[config.mk]
export PLATFORM = ihp-sg13g2
export DESIGN_NAME = lfsr_rng_arbiter
export DESIGN_NICKNAME = d
export VERILOG_FILES = /design/src/rtl/lfsr_rng_arbiter.sv
export SDC_FILE = /design/constraint.sdc
export NUM_CORES = 1
export LEC_CHECK = 0
export BUFFER_PORTS_ARGS = -buffer_cell sg13g2_buf_2
export CORE_MARGIN = 30
export CORE_UTILIZATION = 40
export DETAILED_ROUTE_END_ITERATION = 10
export PLACE_DENSITY = 0.75
export SLEW_MARGIN = 20
export SYNTH_ARGS = -nofsm -noshare
export SYNTH_HDL_FRONTEND = slang
export SYNTH_SLANG_ARGS = --single-unit
[constraint.sdc]
create_clock -name CLK -period 1.1 [get_ports CLK]
set_input_delay 0.165 -clock CLK [delete_from_list [all_inputs] [get_ports CLK]]
set_output_delay 0.165 -clock CLK [all_outputs]
set_load 0.03 [all_outputs]
[src/rtl/lfsr_rng_arbiter.sv]
// Shares one XNOR LFSR among NUM_REQ requesters: seeds it, steps it STEPS shifts
// per delivered word, grants words round-robin and flags return to the active seed.
`timescale 1ns/1ps
module lfsr_rng_arbiter #(
  parameter int NUM_BITS = 32,
  parameter int NUM_REQ  = 4,
  parameter int STEPS    = 32,
  parameter logic [NUM_BITS-1:0] DEFAULT_SEED = NUM_BITS'(1)
) (
  input  logic                CLK,
  input  logic                RST,
  input  logic                SEED_WR,
  input  logic [NUM_BITS-1:0] SEED_IN,
  output logic                SEED_ACK,
  output logic                SEED_ERR,
  input  logic [NUM_REQ-1:0]  REQ,
  output logic [NUM_REQ-1:0]  GNT,
  output logic [NUM_BITS-1:0] DATA,
  output logic                WRAP,
  input  logic                WRAP_CLR,
  output logic                LFSR_E,
  output logic                LFSR_SEED_DV,
  output logic [NUM_BITS-1:0] LFSR_SEED,
  input  logic [NUM_BITS-1:0] LFSR_DATA,
  input  logic                LFSR_DONE
);

  localparam int IW = (NUM_REQ > 1) ? $clog2(NUM_REQ) : 1;
  localparam int CW = $clog2(STEPS + 1);
  localparam logic [IW:0]   NREQ     = (IW+1)'(NUM_REQ);
  localparam logic [IW-1:0] LAST     = IW'(NUM_REQ - 1);
  localparam logic [CW-1:0] CNT_LOAD = CW'(STEPS);
  localparam logic [CW-1:0] CNT_ONE  = CW'(1);

  typedef enum logic [2:0] {INIT, IDLE, SEED, STEP, DELIVER} state_t;

  state_t              state;
  logic [NUM_BITS-1:0] seed_q;
  logic [IW-1:0]       ptr;
  logic [IW-1:0]       idx;
  logic [CW-1:0]       cnt;
  logic                stepped;
  logic                wrap_q;
  logic                seed_bad;
  logic [IW-1:0]       sel;
  logic [IW:0]         pos;

  // all-ones is the XNOR lockup state and can never be a usable seed
  assign seed_bad = &SEED_IN;
  assign WRAP     = wrap_q;

  // walk offsets from high to low so the nearest requester at/above ptr wins
  always_comb begin
    sel = ptr;
    pos = '0;
    for (int k = NUM_REQ - 1; k >= 0; k--) begin
      pos = {1'b0, ptr} + (IW+1)'(k);
      if (pos >= NREQ) pos = pos - NREQ;
      if (REQ[pos[IW-1:0]]) sel = pos[IW-1:0];
    end
  end

  always_comb begin
    LFSR_E       = 1'b0;
    LFSR_SEED_DV = 1'b0;
    LFSR_SEED    = seed_q;
    SEED_ACK     = 1'b0;
    SEED_ERR     = 1'b0;
    GNT          = '0;
    DATA         = '0;
    if (!RST) begin
      case (state)
        INIT: begin
          LFSR_E       = 1'b1;
          LFSR_SEED_DV = 1'b1;
        end
        IDLE:    SEED_ERR = SEED_WR & seed_bad;
        SEED: begin
          LFSR_E       = 1'b1;
          LFSR_SEED_DV = 1'b1;
          SEED_ACK     = 1'b1;
        end
        STEP:    LFSR_E = 1'b1;
        DELIVER: begin
          GNT  = NUM_REQ'(1) << idx;
          DATA = LFSR_DATA;
        end
        default: ;
      endcase
    end
  end

  always_ff @(posedge CLK) begin
    if (RST) begin
      state   <= INIT;
      seed_q  <= DEFAULT_SEED;
      ptr     <= '0;
      idx     <= '0;
      cnt     <= '0;
      stepped <= 1'b0;
      wrap_q  <= 1'b0;
    end else begin
      // a fresh load restarts the wrap window; otherwise a new wrap beats a clear
      if (state == SEED)            wrap_q <= 1'b0;
      else if (LFSR_DONE && stepped) wrap_q <= 1'b1;
      else if (WRAP_CLR)             wrap_q <= 1'b0;

      case (state)
        INIT: begin
          stepped <= 1'b0;
          state   <= IDLE;
        end
        IDLE: begin
          if (SEED_WR) begin
            if (!seed_bad) begin
              seed_q <= SEED_IN;
              state  <= SEED;
            end
          end else if (|REQ) begin
            idx   <= sel;
            cnt   <= CNT_LOAD;
            state <= STEP;
          end
        end
        SEED: begin
          stepped <= 1'b0;
          state   <= IDLE;
        end
        STEP: begin
          cnt     <= cnt - 1'b1;
          stepped <= 1'b1;
          if (cnt == CNT_ONE) state <= DELIVER;
        end
        DELIVER: begin
          ptr   <= (idx == LAST) ? '0 : idx + 1'b1;
          state <= IDLE;
        end
        default: begin
          seed_q <= DEFAULT_SEED;
          state  <= INIT;
        end
      endcase
    end
  end

endmodule

# After elaboration in Yosys (flattened, before gate mapping)
# Index checks and enable logic that the tools add are counted.
# word_totals
reg_bits,47
inputBits,73
output_inout_bits,73
# classes
addsub,9
n_lt_le_gt_ge,8
eq_ne,13
n_shift,1
mux,43
n_bitwise,3
n_reduce_logical,16
# ops
operator,count
$mux W32,4
$pmux W32 S2,1
$reduce_and A32 Y1,1
$mux W2,9
$mux W1,14
$lt A2 B3 Y1 const B,4
$mux W3,4
$mux W6,2
$pmux W6 S2,1
$reduce_and A3 Y1,4
$ne A2 B2 Y1 const B,5
$ge A3 B3 Y1 const B,3
$pmux W3 S3,1
$bmux W1 S2,4
$mux W4,2
$reduce_or A4 Y1,2
$sub A2 B1 Y2 const B,4
$add A2 B2 Y3 const B,2
$eq A3 B2 Y1 const B,2
$eq A6 B1 Y1 const B,1
$ne A3 B3 Y1 const B,2
$reduce_bool A2 Y1,3
$reduce_or A3 Y1,2
$sub A6 B1 Y6 const B,1
13 further kinds,15

# Logic depth before layout (Yosys ltp)
# Gate-level depths: netlist of the first run.
# depth
depth_word,9
mapped_depth,7
mapped_depth_nobuf,5

# Worst setup path before layout of the first run
# OpenSTA, ideal clock, no wires.
# synth_path
path_kind,input port to output port
from,in SEED_IN[9]
to,out SEED_ERR
t_arrival_ns,0.973
path_slack_ns,-0.038
stages,5
path_cell_list,nand4_1 nor4_2 and2_2 nand3_1 nor2_1
# synth_between
elab_chain_cells,4
# synth_lines
element,line_no,source
from (decl),13,"input logic [NUM_BITS-1:0] SEED_IN,"
$reduce_and A32 Y1,49,assign seed_bad = &SEED_IN;
$and A1 B1 Y1,77,IDLE: SEED_ERR = SEED_WR & seed_bad;
$mux W1,72,case (state)
$mux W1,71,if (!RST) begin
to (decl),15,"output logic SEED_ERR,"
# Every way passes these cells.

# Worst setup path after layout of the first run
# layout_path
from,reg state[0]
to,out DATA[2]
# layout_between
elab_chain_cells,3
# layout_lines
element,line_no,source
from (decl),37,state_t state;
from (signal assigned),95,state <= INIT;
from (signal assigned),111,state <= IDLE;
from (signal assigned),117,state <= SEED;
$eq A3 B3 Y1,72,
$mux W32,72,
$mux W32,71,
to (decl),18,"output logic [NUM_BITS-1:0] DATA,"
# Every way passes these cells.

==> results of run 1 <==
==> where the power goes <==
| part | total (mW) | switching (mW) | internal (mW) |
|---|---|---|---|
| registers | 2.47 | 0.0447 | 2.42 |
| clock network | 0.666 | 0.362 | 0.304 |
| logic | 0.778 | 0.387 | 0.391 |
==> worst min-delay path: stages <==
cell and delay [ps]:
buf_2 60, nand4_1 40, o21ai_1 40
==> state kept, by name, indices dropped and copies added (netlist names) <==
| signal | cells |
|---|---|
| WRAP | 1 |
| idx | 2 |
| LFSR_SEED | 32 |
| stepped | 1 |
| ptr | 2 |
| state | 3 |
| cnt | 6 |
==> timing repair <==
item	4_1_cts	5_1_grt
endpoints found under the hold margin	0	0
setup buffers	19	5
gates resized for setup	106	24
hold buffers	0	0
endpoints found under the setup margin	69	81
pin swaps	44	14
==> final cells by class <==
cell class,count,area [um2],share of cell area [%]
Sequential cell,47,2310,27.9
Tie cell,47,341,4.12
Multi-Input combinational cell,230,2390,28.8
Timing Repair Buffer,250,3060,37.0
Inverter,7,45.4,0.548
Clock inverter,1,5.44,0.0657
Clock buffer,9,131,1.58
==> cell families (layout without fill, tap and decap cells) <==
group                  after synthesis  count (layout)  synth area share, %
AO/OA/AOI/OAI                       54              54                 10.4
XOR/XNOR                             1               1                0.291
buffers and inverters               32             267                 7.39
flip-flops                          47              47                 46.2
multiplexers                         1               1                0.364
other                                1              47                0.146
AND/OR/NAND/NOR                    174             174                 35.2
==> layer usage <==
metal	up-vias	wire [um]	track usage, %
Metal1	1646	-	-
Metal2	1418	8490	17.7
Metal3	82	7550	11.7
Metal4	6	342	0.123
Metal5	-	40	0
==> Yosys cell counts, types with 3 or more instances <==
master	n	share of area (%)
o21ai_1	34	6.2
and2_1	37	6.7
a21oi_1	12	2.2
nand3_1	9	1.6
nor4_1	4	0.87
nand2b_2	14	4.1
buf_4	8	2.3
inv_1	5	0.55
nor2_1	17	2.5
nand2_1	5	0.73
nor3_1	11	2.0
nand4_1	37	8.1
nor2b_1	7	1.3
a22oi_1	3	0.65
buf_8	4	1.9
nand2b_1	18	3.3
dfrbpq_1	47	46
buf_1	9	1.3
==> through the flow <==
step	TNS [ps]	cells	setup WS, ps
6_report	-4320	591	-133
5_1_grt	-8640	591	-209
3_5_place_dp	-4430	560	-164
2_1_floorplan	0	356	26.9
3_3_place_gp	-3250	560	-114
4_1_cts	-4270	587	-136
==> final timing paths <==
path / slack [ps] / end / cells after the start
setup / recovery: -130 / DATA[2] / 7
hold / removal: 120 / LFSR_SEED[4] / 3
setup reg to reg: -60 / LFSR_SEED[29] / 8
hold reg to reg: 300 / LFSR_SEED[26] / 2
==> summary.txt, run 1 <==
Timing
  • Minimum clock period: 1230 ps
  • Final Hold Viols: 0
  • Slew Viols, Final: 0
  • Final period util: 112%
  • Slew headroom: 91.0%
  • Hold_ws: 116 ps
  • Final setup fails: 60
  • Fmax: 0.811 GHz
  • RSZ-0062 raised after global routing: yes
  • Worst Clk Skew: 6.35 ps
  • Slew of the pin with the lowest slew margin: 227 ps
  • Max-fanout violation count: 0
  • Slack of the critical path: -133 ps

Final layout
  • Ant diodes: 0
  • Nets: 665
  • Commonest non-fill, non-tap cell in the layout: buf_2
  • P&R area growth vs syn: 66.2%
  • Finished Cell Area: 0.00828 mm2
  • Commonest non-fill, non-tap cells in the layout: 115 x buf_2, 73 x buf_1, 55 x buf_8
  • Post-layout util: 67.9%
  • Share of cells above drive strength 1: 40.1%
  • Layout fillers: 587

Critical path
  • WS Path Type: reg2out
  • CP arrival: 1070 ps
  • Max FO, Critical Path: 5
  • CP most frequent cell: buf_8
  • Crit path max-delay family: simple AND/OR/NAND/NOR gates
  • Startpoint types: flip-flop
  • Buf/Inv on CP: 3
  • Crit end category: output port
  • Worst path max stage delay: 210 ps
  • Worst r2r src: state[1]
  • Req. time, crit path: 940 ps
  • CP startpoint: state[0]
  • Crit-path cells: nor2_2 -> nand2_2 -> nor2_2 -> buf_8 -> buf_8 -> and2_1 -> buf_8
  • CP max-delay cell: dfrbpq_2

Global route
  • Gr usage total: 7.20%
  • First-pass GRT wire length: 23400 um
  • Antenna violations before repair: 0
  • Largest net degree at the start of global routing: 9
  • Vias in the first global route: 3259
  • Grt ovf: 0

Route
  • Vias per cell: 5.33
  • DR vias: 3152
  • WL per Instance: 27.8 um
  • ANT nets after route: 0
  • Drt total wl: 16400 um
  • Total iterations of the first detailed-routing run: 4
  • Initial drt markers: 179
  • DRC viols: 0

Die
  • Tapcells: 0
  • Die Wd: 172 um
  • I/O Pins: 146
  • Die height: 172 um
  • Initial Util: 40.8%
  • Num rows: 29
  • Die ar.: 0.0295 mm2
  • CORE AREA: 0.0122 mm2

Hold path
  • HP Start: SEED_IN[4]
  • Worst hold path class: in2reg

Status
  • Failing checks: negative setup slack
  • Status: complete, but fails checks

Logic synthesis
  • Most frequently used flop master after synthesis: dfrbpq_1
  • Syn_area_per_cell: 16.1 um2
  • Cell Area, Synth: 0.00498 mm2
  • YS warnings: 1
  • Synth Register Bits: 47
  • Sequential area share after synthesis: 46.2%
  • Synth unique cells: 40
  • Mapped Cells: 310

Placement
  • Port bufs: 145
  • Placer Congestion: 0.628
  • HPWL Detailed: 13100 um
  • Placed inst area: 0.00706 mm2

Clock tree
  • Cts bufs inserted: 9
  • TritonCTS clock tree: built
  • Worst-Skew Late Latency: 230 ps
  • Clock Pin Slew Worst Setup and Hold Paths: 50 ps
  • Root Driver: buf_4
  • CTS max path bufs: 2
  • Htree depth: 3
  • Clock sink count: 47

Power and ir drop
  • VDD IR max: 7600 uV
  • LEAKAGE: 326 nW
  • PwrDens: 472 mW/mm2
  • Total power: 3.91 mW

Job
  • Max-cap violations: 0
Note: power is estimated with default switching activity, not from simulation.
==> run 2: changes to the inputs <==
--- a/config.mk
+++ b/config.mk
@@ -6,10 +6,12 @@
 export NUM_CORES = 1
 export LEC_CHECK = 0
 export BUFFER_PORTS_ARGS = -buffer_cell sg13g2_buf_2
+export CORE_ASPECT_RATIO = 0.9
 export CORE_MARGIN = 30
-export CORE_UTILIZATION = 40
+export CORE_UTILIZATION = 35
 export DETAILED_ROUTE_END_ITERATION = 10
-export PLACE_DENSITY = 0.75
+export PLACE_DENSITY = 0.68
+export REMOVE_ABC_BUFFERS = 1
 export SLEW_MARGIN = 20
 export SYNTH_ARGS = -nofsm -noshare
 export SYNTH_HDL_FRONTEND = slang
==> summary.txt, run 2 (same netlist as run 1, synthesis figures left out) <==
Job
  • Max-cap violations: 0

Global route
  • Gr usage total: 6.39%
  • Grt ovf: 0
  • Vias in the first global route: 3199
  • First-pass GRT wire length: 22900 um
  • Antenna violations before repair: 0
  • Largest net degree at the start of global routing: 9

Clock tree
  • Htree depth: 3
  • Cts bufs inserted: 9
  • Clock sink count: 47
  • TritonCTS clock tree: built
  • Root Driver: buf_4
  • CTS max path bufs: 2
  • Worst-Skew Late Latency: 230 ps
  • Clock Pin Slew Worst Setup and Hold Paths: 50 ps

Timing
  • Minimum clock period: 1260 ps
  • Max-fanout violation count: 0
  • Worst Clk Skew: 7.07 ps
  • Fmax: 0.793 GHz
  • Slew Viols, Final: 0
  • Final setup fails: 56
  • RSZ-0062 raised after global routing: yes
  • Slack of the critical path: -162 ps
  • Slew headroom: 90.9%
  • Slew of the pin with the lowest slew margin: 228 ps
  • Final period util: 115%
  • Final Hold Viols: 0

Route
  • Drt total wl: 16300 um
  • WL per Instance: 27.7 um
  • DRC viols: 0
  • Total iterations of the first detailed-routing run: 4
  • ANT nets after route: 0
  • DR vias: 3120
  • Vias per cell: 5.29
  • Initial drt markers: 101

Critical path
  • CP arrival: 1100 ps
  • Startpoint types: flip-flop
  • Worst path max stage delay: 200 ps
  • Crit end category: output port
  • Crit-path cells: nor2_2 -> nand2_2 -> nor2_2 -> buf_8 -> buf_16 -> and2_1 -> buf_8
  • Max FO, Critical Path: 8
  • WS Path Type: reg2out
  • CP max-delay cell: dfrbpq_2
  • Req. time, crit path: 940 ps

Final layout
  • Ant diodes: 0
  • P&R area growth vs syn: 67.0%
  • Commonest non-fill, non-tap cell in the layout: buf_2
  • Flip-flop count of the largest register after layout: 32
  • Finished Cell Area: 0.00832 mm2
  • Commonest non-fill, non-tap cells in the layout: 117 x buf_2, 69 x buf_1, 49 x buf_8
  • Share of cells above drive strength 1: 41.7%
  • Nets: 664

Die
  • CORE AREA: 0.0137 mm2
  • Num rows: 29
  • Die Wd: 186 um
  • Initial Util: 36.3%
  • Die height: 173 um
  • Die ar.: 0.0322 mm2
  • Tapcells: 0
  • I/O Pins: 146

Placement
  • Port bufs: 145
  • HPWL Detailed: 13100 um
  • Placer Congestion: 0.625
  • Placed inst area: 0.00717 mm2

Power and ir drop
  • VDD IR max: 8940 uV
  • PwrDens: 473 mW/mm2
  • Total power: 3.93 mW
  • LEAKAGE: 416 nW

Hold path
  • Worst hold path class: in2reg

Status
  • Failing checks: negative setup slack
  • Status: complete, but fails checks
## run 2: power by group
part	internal, mW	switching (mW)
registers	2.42	0.0425
logic	0.413	0.386
clock network	0.304	0.369
total	3.14	0.797
## run 2: critical path: cells and delay by family (launching register included)
family,cells,cell delay [ps]
simple gates,4,380
buf+inv,3,300
flops,1,200
## run 2: final timing paths
check / startpoint / endpoint / slack [ps] / depth (start not counted)
setup / recovery: state[0] / DATA[17] / -160 / 7
hold / removal: SEED_IN[28] / LFSR_SEED[28] / 110 / 3
setup reg to reg: state[1] / LFSR_SEED[10] / -30 / 8
hold reg to reg: LFSR_SEED[2] / LFSR_SEED[2] / 300 / 2
## run 2: area by class of cell
type                    count  area [um2]
tie cells                  47         341
repair buffers            249        3080
clock buffers               9         131
fillers                   716        5410
inverters                   7        45.4
clock inverters             1        5.44
flip-flops and latches     47        2310
multi-input cells         230        2420
## run 2: what timing repair did
action,in CTS,in global routing
hold buffers,0,0
pin swaps,29,31
gates resized for setup,66,65
setup endpoints to repair,47,81
setup buffers,16,9
## run 2: per-stage QoR
stage / utilization, % / TNS [ps] / hold WS, ps / instances / setup slack [ps]
final: 60.6 / -4950 / 109 / 590 / -162
after global routing: 60.6 / -10390 / 83.7 / 590 / -261
after CTS: 57.5 / -5390 / 88.7 / 585 / -175
after detailed placement: 52.2 / -6140 / 285 / 564 / -239
after global placement: 52.2 / -5660 / 283 / 564 / -214
after floorplan: - / -12850 / 218 / 331 / -331
## run 2: per-layer routing
layer   track usage, %  up-vias  share of wire (%)  wire length, um
Metal5               0        -                  0                0
Metal4          0.0402        0               0.98              160
Metal3            12.1       38                 53             8630
Metal2            13.4     1444                 46             7560
Metal1               -     1638                  -                -
